$ cat src/rtl/instruction_sender_if.sv
// rtl/instruction_sender_if.sv - request handshake and set_bit/input_bit link bundle
interface instruction_sender_if;
    logic        start;
    logic [10:0] data;
    logic        link_reset_req;
    logic        set_bit;
    logic        input_bit;
    logic        rx_reset;
    logic        busy;
    logic        done;

    modport master (
        output start, data, link_reset_req,
        input  set_bit, input_bit, rx_reset, busy, done
    );

    modport slave (
        input  start, data, link_reset_req,
        output set_bit, input_bit, rx_reset, busy, done
    );
endinterface

$ cat src/rtl/instruction_sender.sv
// rtl/instruction_sender.sv - serial set_bit/input_bit instruction transmitter
// Frames are start + 11 data bits (MSB first) + stop; reset forces a link-reset frame.
module instruction_sender #(
    parameter int HALF_CLKS = 50,
    parameter int GAP_CLKS  = 100
) (
    input  logic                clk,
    input  logic                reset,
    instruction_sender_if.slave link
);
    localparam int CNT_MAX = (HALF_CLKS > GAP_CLKS) ? HALF_CLKS : GAP_CLKS;
    localparam int CW      = (CNT_MAX > 1) ? $clog2(CNT_MAX) : 1;
    localparam logic [CW-1:0] HALF_LAST = CW'(HALF_CLKS - 1);
    localparam logic [CW-1:0] GAP_LAST  = CW'(GAP_CLKS - 1);
    localparam logic [3:0]    LAST_IDX  = 4'd12;

    localparam logic [1:0] S_IDLE = 2'd0;
    localparam logic [1:0] S_LOW  = 2'd1;
    localparam logic [1:0] S_HIGH = 2'd2;
    localparam logic [1:0] S_GAP  = 2'd3;

    logic [1:0]    state_q, state_d;
    logic [CW-1:0] cnt_q, cnt_d;
    logic [3:0]    idx_q, idx_d;
    logic [10:0]   shift_q, shift_d;
    logic          lr_q, lr_d;
    logic          set_bit_q, set_bit_d;
    logic          input_bit_q, input_bit_d;
    logic          rx_reset_q, rx_reset_d;
    logic          busy_q, busy_d;
    logic          done_q, done_d;

    always_comb begin
        state_d     = state_q;
        cnt_d       = cnt_q;
        idx_d       = idx_q;
        shift_d     = shift_q;
        lr_d        = lr_q;
        set_bit_d   = set_bit_q;
        input_bit_d = input_bit_q;
        rx_reset_d  = rx_reset_q;
        busy_d      = busy_q;
        done_d      = 1'b0;
        case (state_q)
            S_IDLE: begin
                // link-reset wins; a simultaneous start is dropped
                if (link.link_reset_req || link.start) begin
                    state_d     = S_LOW;
                    cnt_d       = '0;
                    idx_d       = '0;
                    lr_d        = link.link_reset_req;
                    shift_d     = link.link_reset_req ? 11'd0 : link.data;
                    rx_reset_d  = link.link_reset_req;
                    input_bit_d = 1'b0;
                    busy_d      = 1'b1;
                end
            end
            S_LOW: begin
                if (cnt_q == HALF_LAST) begin
                    state_d   = S_HIGH;
                    cnt_d     = '0;
                    set_bit_d = 1'b1;
                end else begin
                    cnt_d = cnt_q + CW'(1);
                end
            end
            S_HIGH: begin
                if (cnt_q == HALF_LAST) begin
                    cnt_d     = '0;
                    set_bit_d = 1'b0;
                    if (lr_q || idx_q == LAST_IDX) begin
                        state_d    = S_GAP;
                        rx_reset_d = 1'b0;
                    end else begin
                        // shifted-out zeros naturally supply the stop bit
                        state_d     = S_LOW;
                        idx_d       = idx_q + 4'd1;
                        input_bit_d = shift_q[10];
                        shift_d     = {shift_q[9:0], 1'b0};
                    end
                end else begin
                    cnt_d = cnt_q + CW'(1);
                end
            end
            S_GAP: begin
                if (cnt_q == GAP_LAST) begin
                    state_d = S_IDLE;
                    cnt_d   = '0;
                    busy_d  = 1'b0;
                    done_d  = 1'b1;
                end else begin
                    cnt_d = cnt_q + CW'(1);
                end
            end
            default: state_d = S_IDLE;
        endcase
    end

    always_ff @(posedge clk or posedge reset) begin
        if (reset) begin
            state_q     <= S_LOW;
            cnt_q       <= '0;
            idx_q       <= '0;
            shift_q     <= '0;
            lr_q        <= 1'b1;
            set_bit_q   <= 1'b0;
            input_bit_q <= 1'b0;
            rx_reset_q  <= 1'b1;
            busy_q      <= 1'b1;
            done_q      <= 1'b0;
        end else begin
            state_q     <= state_d;
            cnt_q       <= cnt_d;
            idx_q       <= idx_d;
            shift_q     <= shift_d;
            lr_q        <= lr_d;
            set_bit_q   <= set_bit_d;
            input_bit_q <= input_bit_d;
            rx_reset_q  <= rx_reset_d;
            busy_q      <= busy_d;
            done_q      <= done_d;
        end
    end

    assign link.set_bit   = set_bit_q;
    assign link.input_bit = input_bit_q;
    assign link.rx_reset  = rx_reset_q;
    assign link.busy      = busy_q;
    assign link.done      = done_q;
endmodule

$ cat src/flat_wrapper.sv
// flat-port wrapper written by rule: the top's interface ports become plain ports
module instruction_sender_flat 
#(
    parameter int HALF_CLKS = 50,
    parameter int GAP_CLKS  = 100
)
  (clk, reset, link_start, link_data, link_link_reset_req, link_set_bit, link_input_bit, link_rx_reset, link_busy, link_done);
  instruction_sender_if link_i ();
  input  logic clk;
  input  logic reset;
  input wire logic [$bits(link_i.start)-1:0] link_start;
  input wire logic [$bits(link_i.data)-1:0] link_data;
  input wire logic [$bits(link_i.link_reset_req)-1:0] link_link_reset_req;
  output wire logic [$bits(link_i.set_bit)-1:0] link_set_bit;
  output wire logic [$bits(link_i.input_bit)-1:0] link_input_bit;
  output wire logic [$bits(link_i.rx_reset)-1:0] link_rx_reset;
  output wire logic [$bits(link_i.busy)-1:0] link_busy;
  output wire logic [$bits(link_i.done)-1:0] link_done;
  assign link_i.start = link_start;
  assign link_i.data = link_data;
  assign link_i.link_reset_req = link_link_reset_req;
  assign link_set_bit = link_i.set_bit;
  assign link_input_bit = link_i.input_bit;
  assign link_rx_reset = link_i.rx_reset;
  assign link_busy = link_i.busy;
  assign link_done = link_i.done;
  instruction_sender #(.HALF_CLKS(HALF_CLKS), .GAP_CLKS(GAP_CLKS)) u_core (.clk(clk), .reset(reset), .link(link_i));
endmodule
$ cat config.mk
export PLATFORM = ihp-sg13g2
export DESIGN_NAME = instruction_sender_flat
export DESIGN_NICKNAME = d
export VERILOG_FILES = /design/src/rtl/instruction_sender_if.sv /design/src/rtl/instruction_sender.sv /design/src/flat_wrapper.sv
export SDC_FILE = /design/constraint.sdc
export NUM_CORES = 1
export LEC_CHECK = 0
export ABC_AREA = 1
export ABC_CLOCK_PERIOD_IN_PS = 2300
export BUFFER_PORTS_ARGS = -buffer_cell sg13g2_buf_4
export CELL_PAD_IN_SITES_DETAIL_PLACEMENT = 0
export CELL_PAD_IN_SITES_GLOBAL_PLACEMENT = 1
export CORE_MARGIN = 20
export CORE_UTILIZATION = 47
export DETAILED_ROUTE_END_ITERATION = 6
export PLACE_DENSITY_LB_ADDON = 0.1
export SYNTH_ARGS = -nofsm -noshare
export SYNTH_HDL_FRONTEND = slang
export SYNTH_SLANG_ARGS = --single-unit
$ cat constraint.sdc
create_clock -name clk -period 2.3 [get_ports clk]
set_input_delay 0.345 -clock clk [delete_from_list [all_inputs] [get_ports clk]]
set_output_delay 0.345 -clock clk [all_outputs]
set_load 0.1 [all_outputs]
==> summary.md, run 1 <==
| Metric | Value |
|---|---|
| Outcome | `complete, no violations` |
| Half-perimeter wire length of the detailed placement result | `3850 um` |
| IR drop worst, VDD | `0.005539 V` |
| Capturing point of the worst reg2reg path | `u_core.shift_q[1]$_DFFE_PP0P_` |
| Endpoint of the worst hold path | `u_core.shift_q[10]$_DFFE_PP0P_` |
| Placer congestion estimate | `0.4793` |
| Worst min-delay path class | `reg2reg` |
| All-layer global routing usage | `5.382%` |
| Number of H-tree branching levels | `3` |
| Clock tree from TritonCTS | `built` |
| Clock latency on the worst-skew pair | `0.21 ns` |
| First DRT Iteration DRCs | `82` |
| Die Span X | `118.9 um` |
| Post-CTS Hold Fix Bufs | `0` |
| Cell count of the worst reg-to-reg path | `9` |
| Slew at the pin closest to its max-slew limit | `0.2542 ns` |
| Max-cap violations | `0` |
| Routed WL per cell | `20.10 um` |
| Critical path fanouts, max | `8` |
| Final Cycle Share | `57.98%` |
| Max-slew violation count | `0` |
| Total global routing overflow | `0` |
| Pin count of the biggest net entering global routing | `9` |
| Setup repair after global routing missed its margin | `false` |
| Via count normalized by instance count | `5.599` |
| Number of cells produced by synthesis | `210` |
| Number of search-and-repair iterations in the first detailed-routing pass | `4` |
| Via count of the first global-routing pass | `1,433` |
| Crit path capture type | `register` |
| Net count reported at finish | `262` |
| Total wirelength of the detailed-routed design | `4965 um` |
| Launch instance of the worst register-to-register path | `u_core.state_q[1]$_DFFE_PP0P_` |
| Worst-path cell chain | `nand2_2, inv_2, nand3_1, nand2_2, buf_1, nand2_2, buf_1, nand2_1, nand2_1` |
| Synth Cell Area | `2928 um^2` |
| R2R setup slack | `0.97 ns` |
| PortBufs | `19` |
| DRC violations left | `0` |
| Final min period | `1.334 ns` |
| Chip height | `118.9 um` |
| Number of antenna violations at the first check in global routing | `0` |
| Number of buffers on the longest clock path | `2` |
| Cell taking the most area after synthesis | `sg13g2_dfrbpq_1` |
| Largest stage delay on the critical path | `0.26 ns` |
| LEAKAGE | `175.6 nW` |
| Final-report hold violation count | `0` |
| Dominant synthesized flop cell | `sg13g2_dfrbpq_1` |
| CTS clock-pin slew for the worst setup and hold paths | `0.04 ns` |
| Startpoint types | `register` |
| Setup TNS | `0 ns` |
| Worst Clk Skew | `0.004470 ns` |
| Count of clock tree sinks | `30` |
| Area enclosed by the die boundary | `14,150 um^2` |
| Diode count | `0` |
| Root buffer cell | `sg13g2_buf_4` |
| Count of pins on the block boundary | `20` |
| DR vias | `1,383` |
| Most used standard cells in the synthesized netlist | `69 x sg13g2_nand2_1, 30 x sg13g2_dfrbpq_1, 24 x sg13g2_nand3_1` |
| Global-route wire length before repair | `8280 um` |
| Area delta synth->final | `15.68%` |
| Number of max-fanout violations in the final report | `0` |
| Number of stages on the worst hold path | `2` |
| Critical path data required time | `2.40 ns` |
| Crit path top cell by count | `sg13g2_nand2_2` |
| Area of the core region | `5951 um^2` |
| Seq cells post-synth | `30` |
| Number of warnings issued by yosys | `1` |
| Cell types occupying the most area after synthesis | `sg13g2_dfrbpq_1 50%, sg13g2_nand2_1 17%, sg13g2_nand3_1 7.4%, sg13g2_o21ai_1 4.6%, sg13g2_inv_1 4.1%` |
| Path type of the worst setup path | `reg2reg` |
| Count leader, synth | `sg13g2_nand2_1` |
| Final count of negative-setup-slack endpoints | `0` |
| Initial standard-cell utilization of the core | `49.21%` |
| Cell area after layout | `3387 um^2` |
| Antenna violation net count after detailed routing | `0` |
| Slew headroom | `89.86%` |
| Mean instance size in the synthesized netlist | `13.94 um^2` |
| Power density normalized to cell area | `296.5 nW/um^2` |
| Yosys cell types | `20` |
| Post-CTS setup repair buffer count | `0` |
| Portion of the post-synthesis area used by sequential elements | `50.19%` |
| Count of inserted tapcells | `0` |
| Post-detailed-placement cell area | `3246 um^2` |
| Syn_nets | `225` |
| TritonCTS buffer count | `9` |
| Post-cts resize count | `0` |
| Share of post-route cells with drive strength above 1 | `15.38%` |
| Area share of the largest cell type after synthesis | `50.19%` |
| Arrival time worst endpoint | `1.43 ns` |
| HP Start | `u_core.shift_q[10]$_DFFE_PP0P_` |
| Number of rows in the core area | `20` |
| FMAX | `749.8 MHz` |
| Critical Path Slowest Stage Cell | `sg13g2_dfrbpq_1` |
[how the worst max path moves through the flow]
stage	from	to	slack (ns)
CTS	u_core.state_q[1]$_DFFE_PP0P_	u_core.shift_q[1]$_DFFE_PP0P_	0.95
global route	u_core.state_q[1]$_DFFE_PP0P_	u_core.shift_q[1]$_DFFE_PP0P_	0.80
detailed placement	link_link_reset_req	u_core.shift_q[1]$_DFFE_PP0P_	0.90
finish	u_core.state_q[1]$_DFFE_PP0P_	u_core.shift_q[1]$_DFFE_PP0P_	0.97
floorplan	reset	u_core.cnt_q[0]$_DFFE_PP0P_	1.23
global placement	link_link_reset_req	u_core.shift_q[1]$_DFFE_PP0P_	0.94
[registers in the layout, indices dropped and copies added, names as in the netlist]
register               cells
u_core.link.done           1
u_core.shift_q            11
u_core.idx_q               4
u_core.cnt_q               7
u_core.link.input_bit      1
u_core.link.rx_reset       1
u_core.state_q             2
u_core.link.busy           1
u_core.lr_q                1
u_core.link.set_bit        1
[placed cells by master (no fill, tap or decap), drive strengths merged]
cell / instances
nor3: 5
a21o: 1
nand3: 24
inv: 26
a21oi: 5
o21ai: 15
nand2b: 6
xnor2: 5
nand2: 74
nor2: 12
dfrbpq: 30
buf: 40
nand4: 1
nor2b: 3
[routing by layer]
| metal | track usage [%] | routed length [um] | vias up |
|---|---|---|---|
| Metal1 | - | - | 760 |
| Metal2 | 14.57 | 2837 | 604 |
| Metal3 | 7.853 | 2043 | 17 |
| Metal4 | 0 | 46 | 2 |
| Metal5 | 0 | 37 | - |
[per-stage QoR]
stage               utilization [%]  power, mW  hold slack (ns)  setup slack [ns]  cells
CTS                           56.92      1.015           0.2912            0.9464    247
global placement              54.54     0.7441           0.2745            0.9403    236
finish                        56.92      1.004           0.2923            0.9664    247
floorplan                         -     0.7250           0.2638             1.229    210
global route                  56.92      1.036           0.3117            0.8028    247
detailed placement            54.54     0.7445           0.2809            0.9006    236
[power by group]
part,internal (mW),total [mW],switching [mW]
sequential,0.700,0.701,0.000507
clock,0.145,0.268,0.123
combinational,0.0173,0.0358,0.0184
total,0.863,1.00,0.142
[layout make-up]
cell class / instances / area [um^2]
clock inverters: 2 / 10.89
clock buffers: 9 / 130.6
flip-flops and latches: 30 / 1470
multi-input cells: 151 / 1279
fillers: 341 / 2564
inverters: 24 / 134.3
repair buffers: 31 / 362.9
[critical path, delay by kind of cell, from the launching register on]
kind                   cells  cell delay, ns
flip-flops                 1            0.26
AND/OR/NAND/NOR            6            0.54
buffers and inverters      3            0.40
[kinds of logic after synthesis]
kind of cell	count (synthesis)	share of synthesized area [%]
AOI/OAI and AO/OA	21	6.629
buffers and inverters	29	6.134
DFF	30	50.19
xor gates and xnor gates	5	2.478
and+or+nand+nor	125	34.57
(Power assumes the default switching activity.)
==> run 2: changes to the inputs <==
- ABC_CLOCK_PERIOD_IN_PS: 2300 -> 1200
- CORE_UTILIZATION: 47 -> 40
- clock period: 2.3 -> 1.2 ns (I/O delays scaled with it)
==> summary.md, run 2 (synthesis gave the netlist of run 1 again) <==
| Metric | Value |
|---|---|
| Highest-count cells in the layout ignoring fill and taps | `68 x sg13g2_nand2_1, 30 x sg13g2_dfrbpq_1, 28 x sg13g2_buf_4, 24 x sg13g2_inv_1, 24 x sg13g2_nand3_1` |
| Via count of the first global-routing pass | `1,530 (+6.8%)` |
| Total wirelength of the detailed-routed design | `5110 um (+2.9%)` |
| Number of max-fanout violations in the final report | `0 (unchanged)` |
| Max-cap violations | `0 (unchanged)` |
| TritonCTS buffer count | `9 (unchanged)` |
| FMAX | `952.4 MHz (+27%)` |
| Placer congestion estimate | `0.4951 (+3.3%)` |
| Number of buffers on the longest clock path | `2 (unchanged)` |
| Half-perimeter wire length of the detailed placement result | `4015 um (+4.3%)` |
| Diode count | `0 (unchanged)` |
| P_int | `1.654 mW (+92%)` |
| Crit path capture type | `register` |
| Area delta synth->final | `17.16%` |
| Total Metal3 wirelength after detailed routing | `2443 um (+20%)` |
| Arrival time worst endpoint | `1.15 ns (-0.28 ns)` |
| Via count normalized by instance count | `5.619 (+0.35%)` |
| Tot Pwr | `1.925 mW (+92%)` |
| Critical path data required time | `1.30 ns (-1.10 ns)` |
| Number of search-and-repair iterations in the first detailed-routing pass | `4 (unchanged)` |
| Startpoint types | `register` |
| Antenna violation net count after detailed routing | `0 (unchanged)` |
| Clock Power Share | `26.7% (about the same)` |
| Max-slew violation count | `0 (unchanged)` |
| Register ranked first by flip-flop count | `u_core.shift_q` |
| Die Span X | `125.6 um (+5.6%)` |
| Clock latency on the worst-skew pair | `0.22 ns (about the same)` |
| Combinational share of power | `3.6% (about the same)` |
| Final count of negative-setup-slack endpoints | `0 (unchanged)` |
| All-layer global routing usage | `5.022% (-0.36 points)` |
| CTS clock-pin slew for the worst setup and hold paths | `0.04 ns (about the same)` |
| DRC violations left | `0 (unchanged)` |
| Area of the core region | `6744 um^2 (+13%)` |
| Worst min-delay path class | `in2reg` |
| Wire length on Metal4 | `47 um (+2.2%)` |
| Slew at the pin closest to its max-slew limit | `0.2463 ns (-0.007913 ns)` |
| Setup TNS | `0 ns (unchanged)` |
| Outcome | `complete, no violations` |
| Net switching fraction of the power | `14.08% (about the same)` |
| Share of post-route cells with drive strength above 1 | `16.27% (+0.89 points)` |
| Clock tree from TritonCTS | `built` |
| Power density normalized to cell area | `561.1 nW/um^2 (+89%)` |
| Commonest non-fill, non-tap cell in the layout | `sg13g2_nand2_1` |
| Final-report hold violation count | `0 (unchanged)` |
| Routed WL per cell | `20.28 um (+0.88%)` |
| Sequential fraction of design power | `69.8% (about the same)` |
| Count of clock tree sinks | `30 (unchanged)` |
| First DRT Iteration DRCs | `48 (-41%)` |
| Number of H-tree branching levels | `3 (unchanged)` |
| Setup repair after global routing missed its margin | `false` |
| Number of antenna violations at the first check in global routing | `0 (unchanged)` |
| Utilization of the core after routing | `50.87% (-6.0 points)` |
| Initial standard-cell utilization of the core | `43.42% (-5.8 points)` |
| Count of pins on the block boundary | `20 (unchanged)` |
| Metal2 Wirelength | `2619 um (-7.7%)` |
| Global-route wire length before repair | `8784 um (+6.1%)` |
| LEAKAGE | `221.4 nW (+26%)` |
| Largest registers ranked by flip-flop count | `u_core.shift_q x11, u_core.cnt_q x7, u_core.idx_q x4` |
| Area enclosed by the die boundary | `15,770 um^2 (+11%)` |
| Switching power | `0.2710 mW (+92%)` |
| Net count reported at finish | `267 (+1.9%)` |
| Pin count of the biggest net entering global routing | `9 (unchanged)` |
| Count of inserted tapcells | `0 (unchanged)` |
| Total global routing overflow | `0 (unchanged)` |
| Final Cycle Share | `87.50% (+30 points)` |
| Slew headroom | `90.18% (+0.32 points)` |
| Root buffer cell | `sg13g2_buf_4` |
| R2R setup slack | `0.15 ns (-0.82 ns)` |
| Number of rows in the core area | `21 (+5.0%)` |
| Path type of the worst setup path | `reg2reg` |
| Final min period | `1.050 ns (-0.2836 ns)` |
| Chip height | `125.6 um (+5.6%)` |
| PortBufs | `19 (unchanged)` |
| Worst Clk Skew | `0.004251 ns (-0.0002186 ns)` |
| Post-CTS Hold Fix Bufs | `0 (unchanged)` |
| IR drop worst, VDD | `0.007493 V (+35%)` |
| Max reg flops | `11 (unchanged)` |
| DR vias | `1,416 (+2.4%)` |
| Critical path fanouts, max | `7 (-1)` |
## run 2: cell types whose count changed in the layout (fill, tap and decap cells not counted)
cell            delta
sg13g2_nand2_2     +1
sg13g2_buf_2       +2
sg13g2_nand2_1     -1
sg13g2_buf_1       +3
## run 2: worst max-delay path: stages, from the launching register on
cell and delay (ns):
sg13g2_dfrbpq_1 0.24, sg13g2_nand2_2 0.08, sg13g2_nor2_2 0.09, sg13g2_nand3_1 0.09
sg13g2_nand2_2 0.10, sg13g2_nand2_2 0.11, sg13g2_buf_1 0.13, sg13g2_nand2_1 0.04
sg13g2_nand2_1 0.04
## run 2: layout make-up
cell class	count	area, um^2
clock inverters	2	10.89
multi-input cells	151	1283
flip-flops and latches	30	1470
repair buffers	36	402.8
clock buffers	9	130.6
fillers	399	3313
inverters	24	134.3
## run 2: path summary, 6_finish.rpt
check / depth (start not counted) / endpoint / startpoint
worst max register to register: 8 / u_core.shift_q[2]$_DFFE_PP0P_ / u_core.cnt_q[4]$_DFFE_PP0P_
worst min register to register: 2 / u_core.shift_q[6]$_DFFE_PP0P_ / u_core.shift_q[6]$_DFFE_PP0P_
min in group asynchronous: 2 / u_core.shift_q[4]$_DFFE_PP0P_ / reset
max in group asynchronous: 3 / u_core.idx_q[3]$_DFFE_PP0P_ / reset
worst min-delay path: 4 / u_core.shift_q[0]$_DFFE_PP0P_ / link_data[0]
worst max-delay path: 8 / u_core.shift_q[2]$_DFFE_PP0P_ / u_core.cnt_q[4]$_DFFE_PP0P_
## run 2: per-stage QoR
step | area, um^2 | std cells | setup WS, ns | hold slack (ns)
after floorplan | 2928 | 210 | 0.1987 | 0.2638
after global placement | 3277 | 240 | 0.1498 | 0.2769
after detailed placement | 3277 | 240 | 0.09959 | 0.2814
after CTS | 3418 | 251 | 0.08737 | 0.1933
after global routing | 3431 | 252 | 0.0007172 | 0.1882
final | 3431 | 252 | 0.1500 | 0.1989
## run 2: per-layer routing
layer   track usage, %  up-vias  part of all wire, %
Metal3           8.429       18                   48
Metal5               0        -                    0
Metal2           12.09      626                   51
Metal1               -      772                    -
Metal4               0        0                 0.92
## run 2: timing repair
item / CTS / global route
setup endpoints to repair: 0 / 15
setup buffers: 0 / 1
resized for setup: 0 / 2
## run 2: power by group through the flow
stage | clock network, mW | registers (mW) | logic, mW
after global routing | 0.568 | 1.34 | 0.0759
after floorplan | 0 | 1.36 | 0.0322
final | 0.513 | 1.34 | 0.0686
after CTS | 0.530 | 1.34 | 0.0700
after global placement | 0 | 1.36 | 0.0684
after detailed placement | 0 | 1.36 | 0.0695
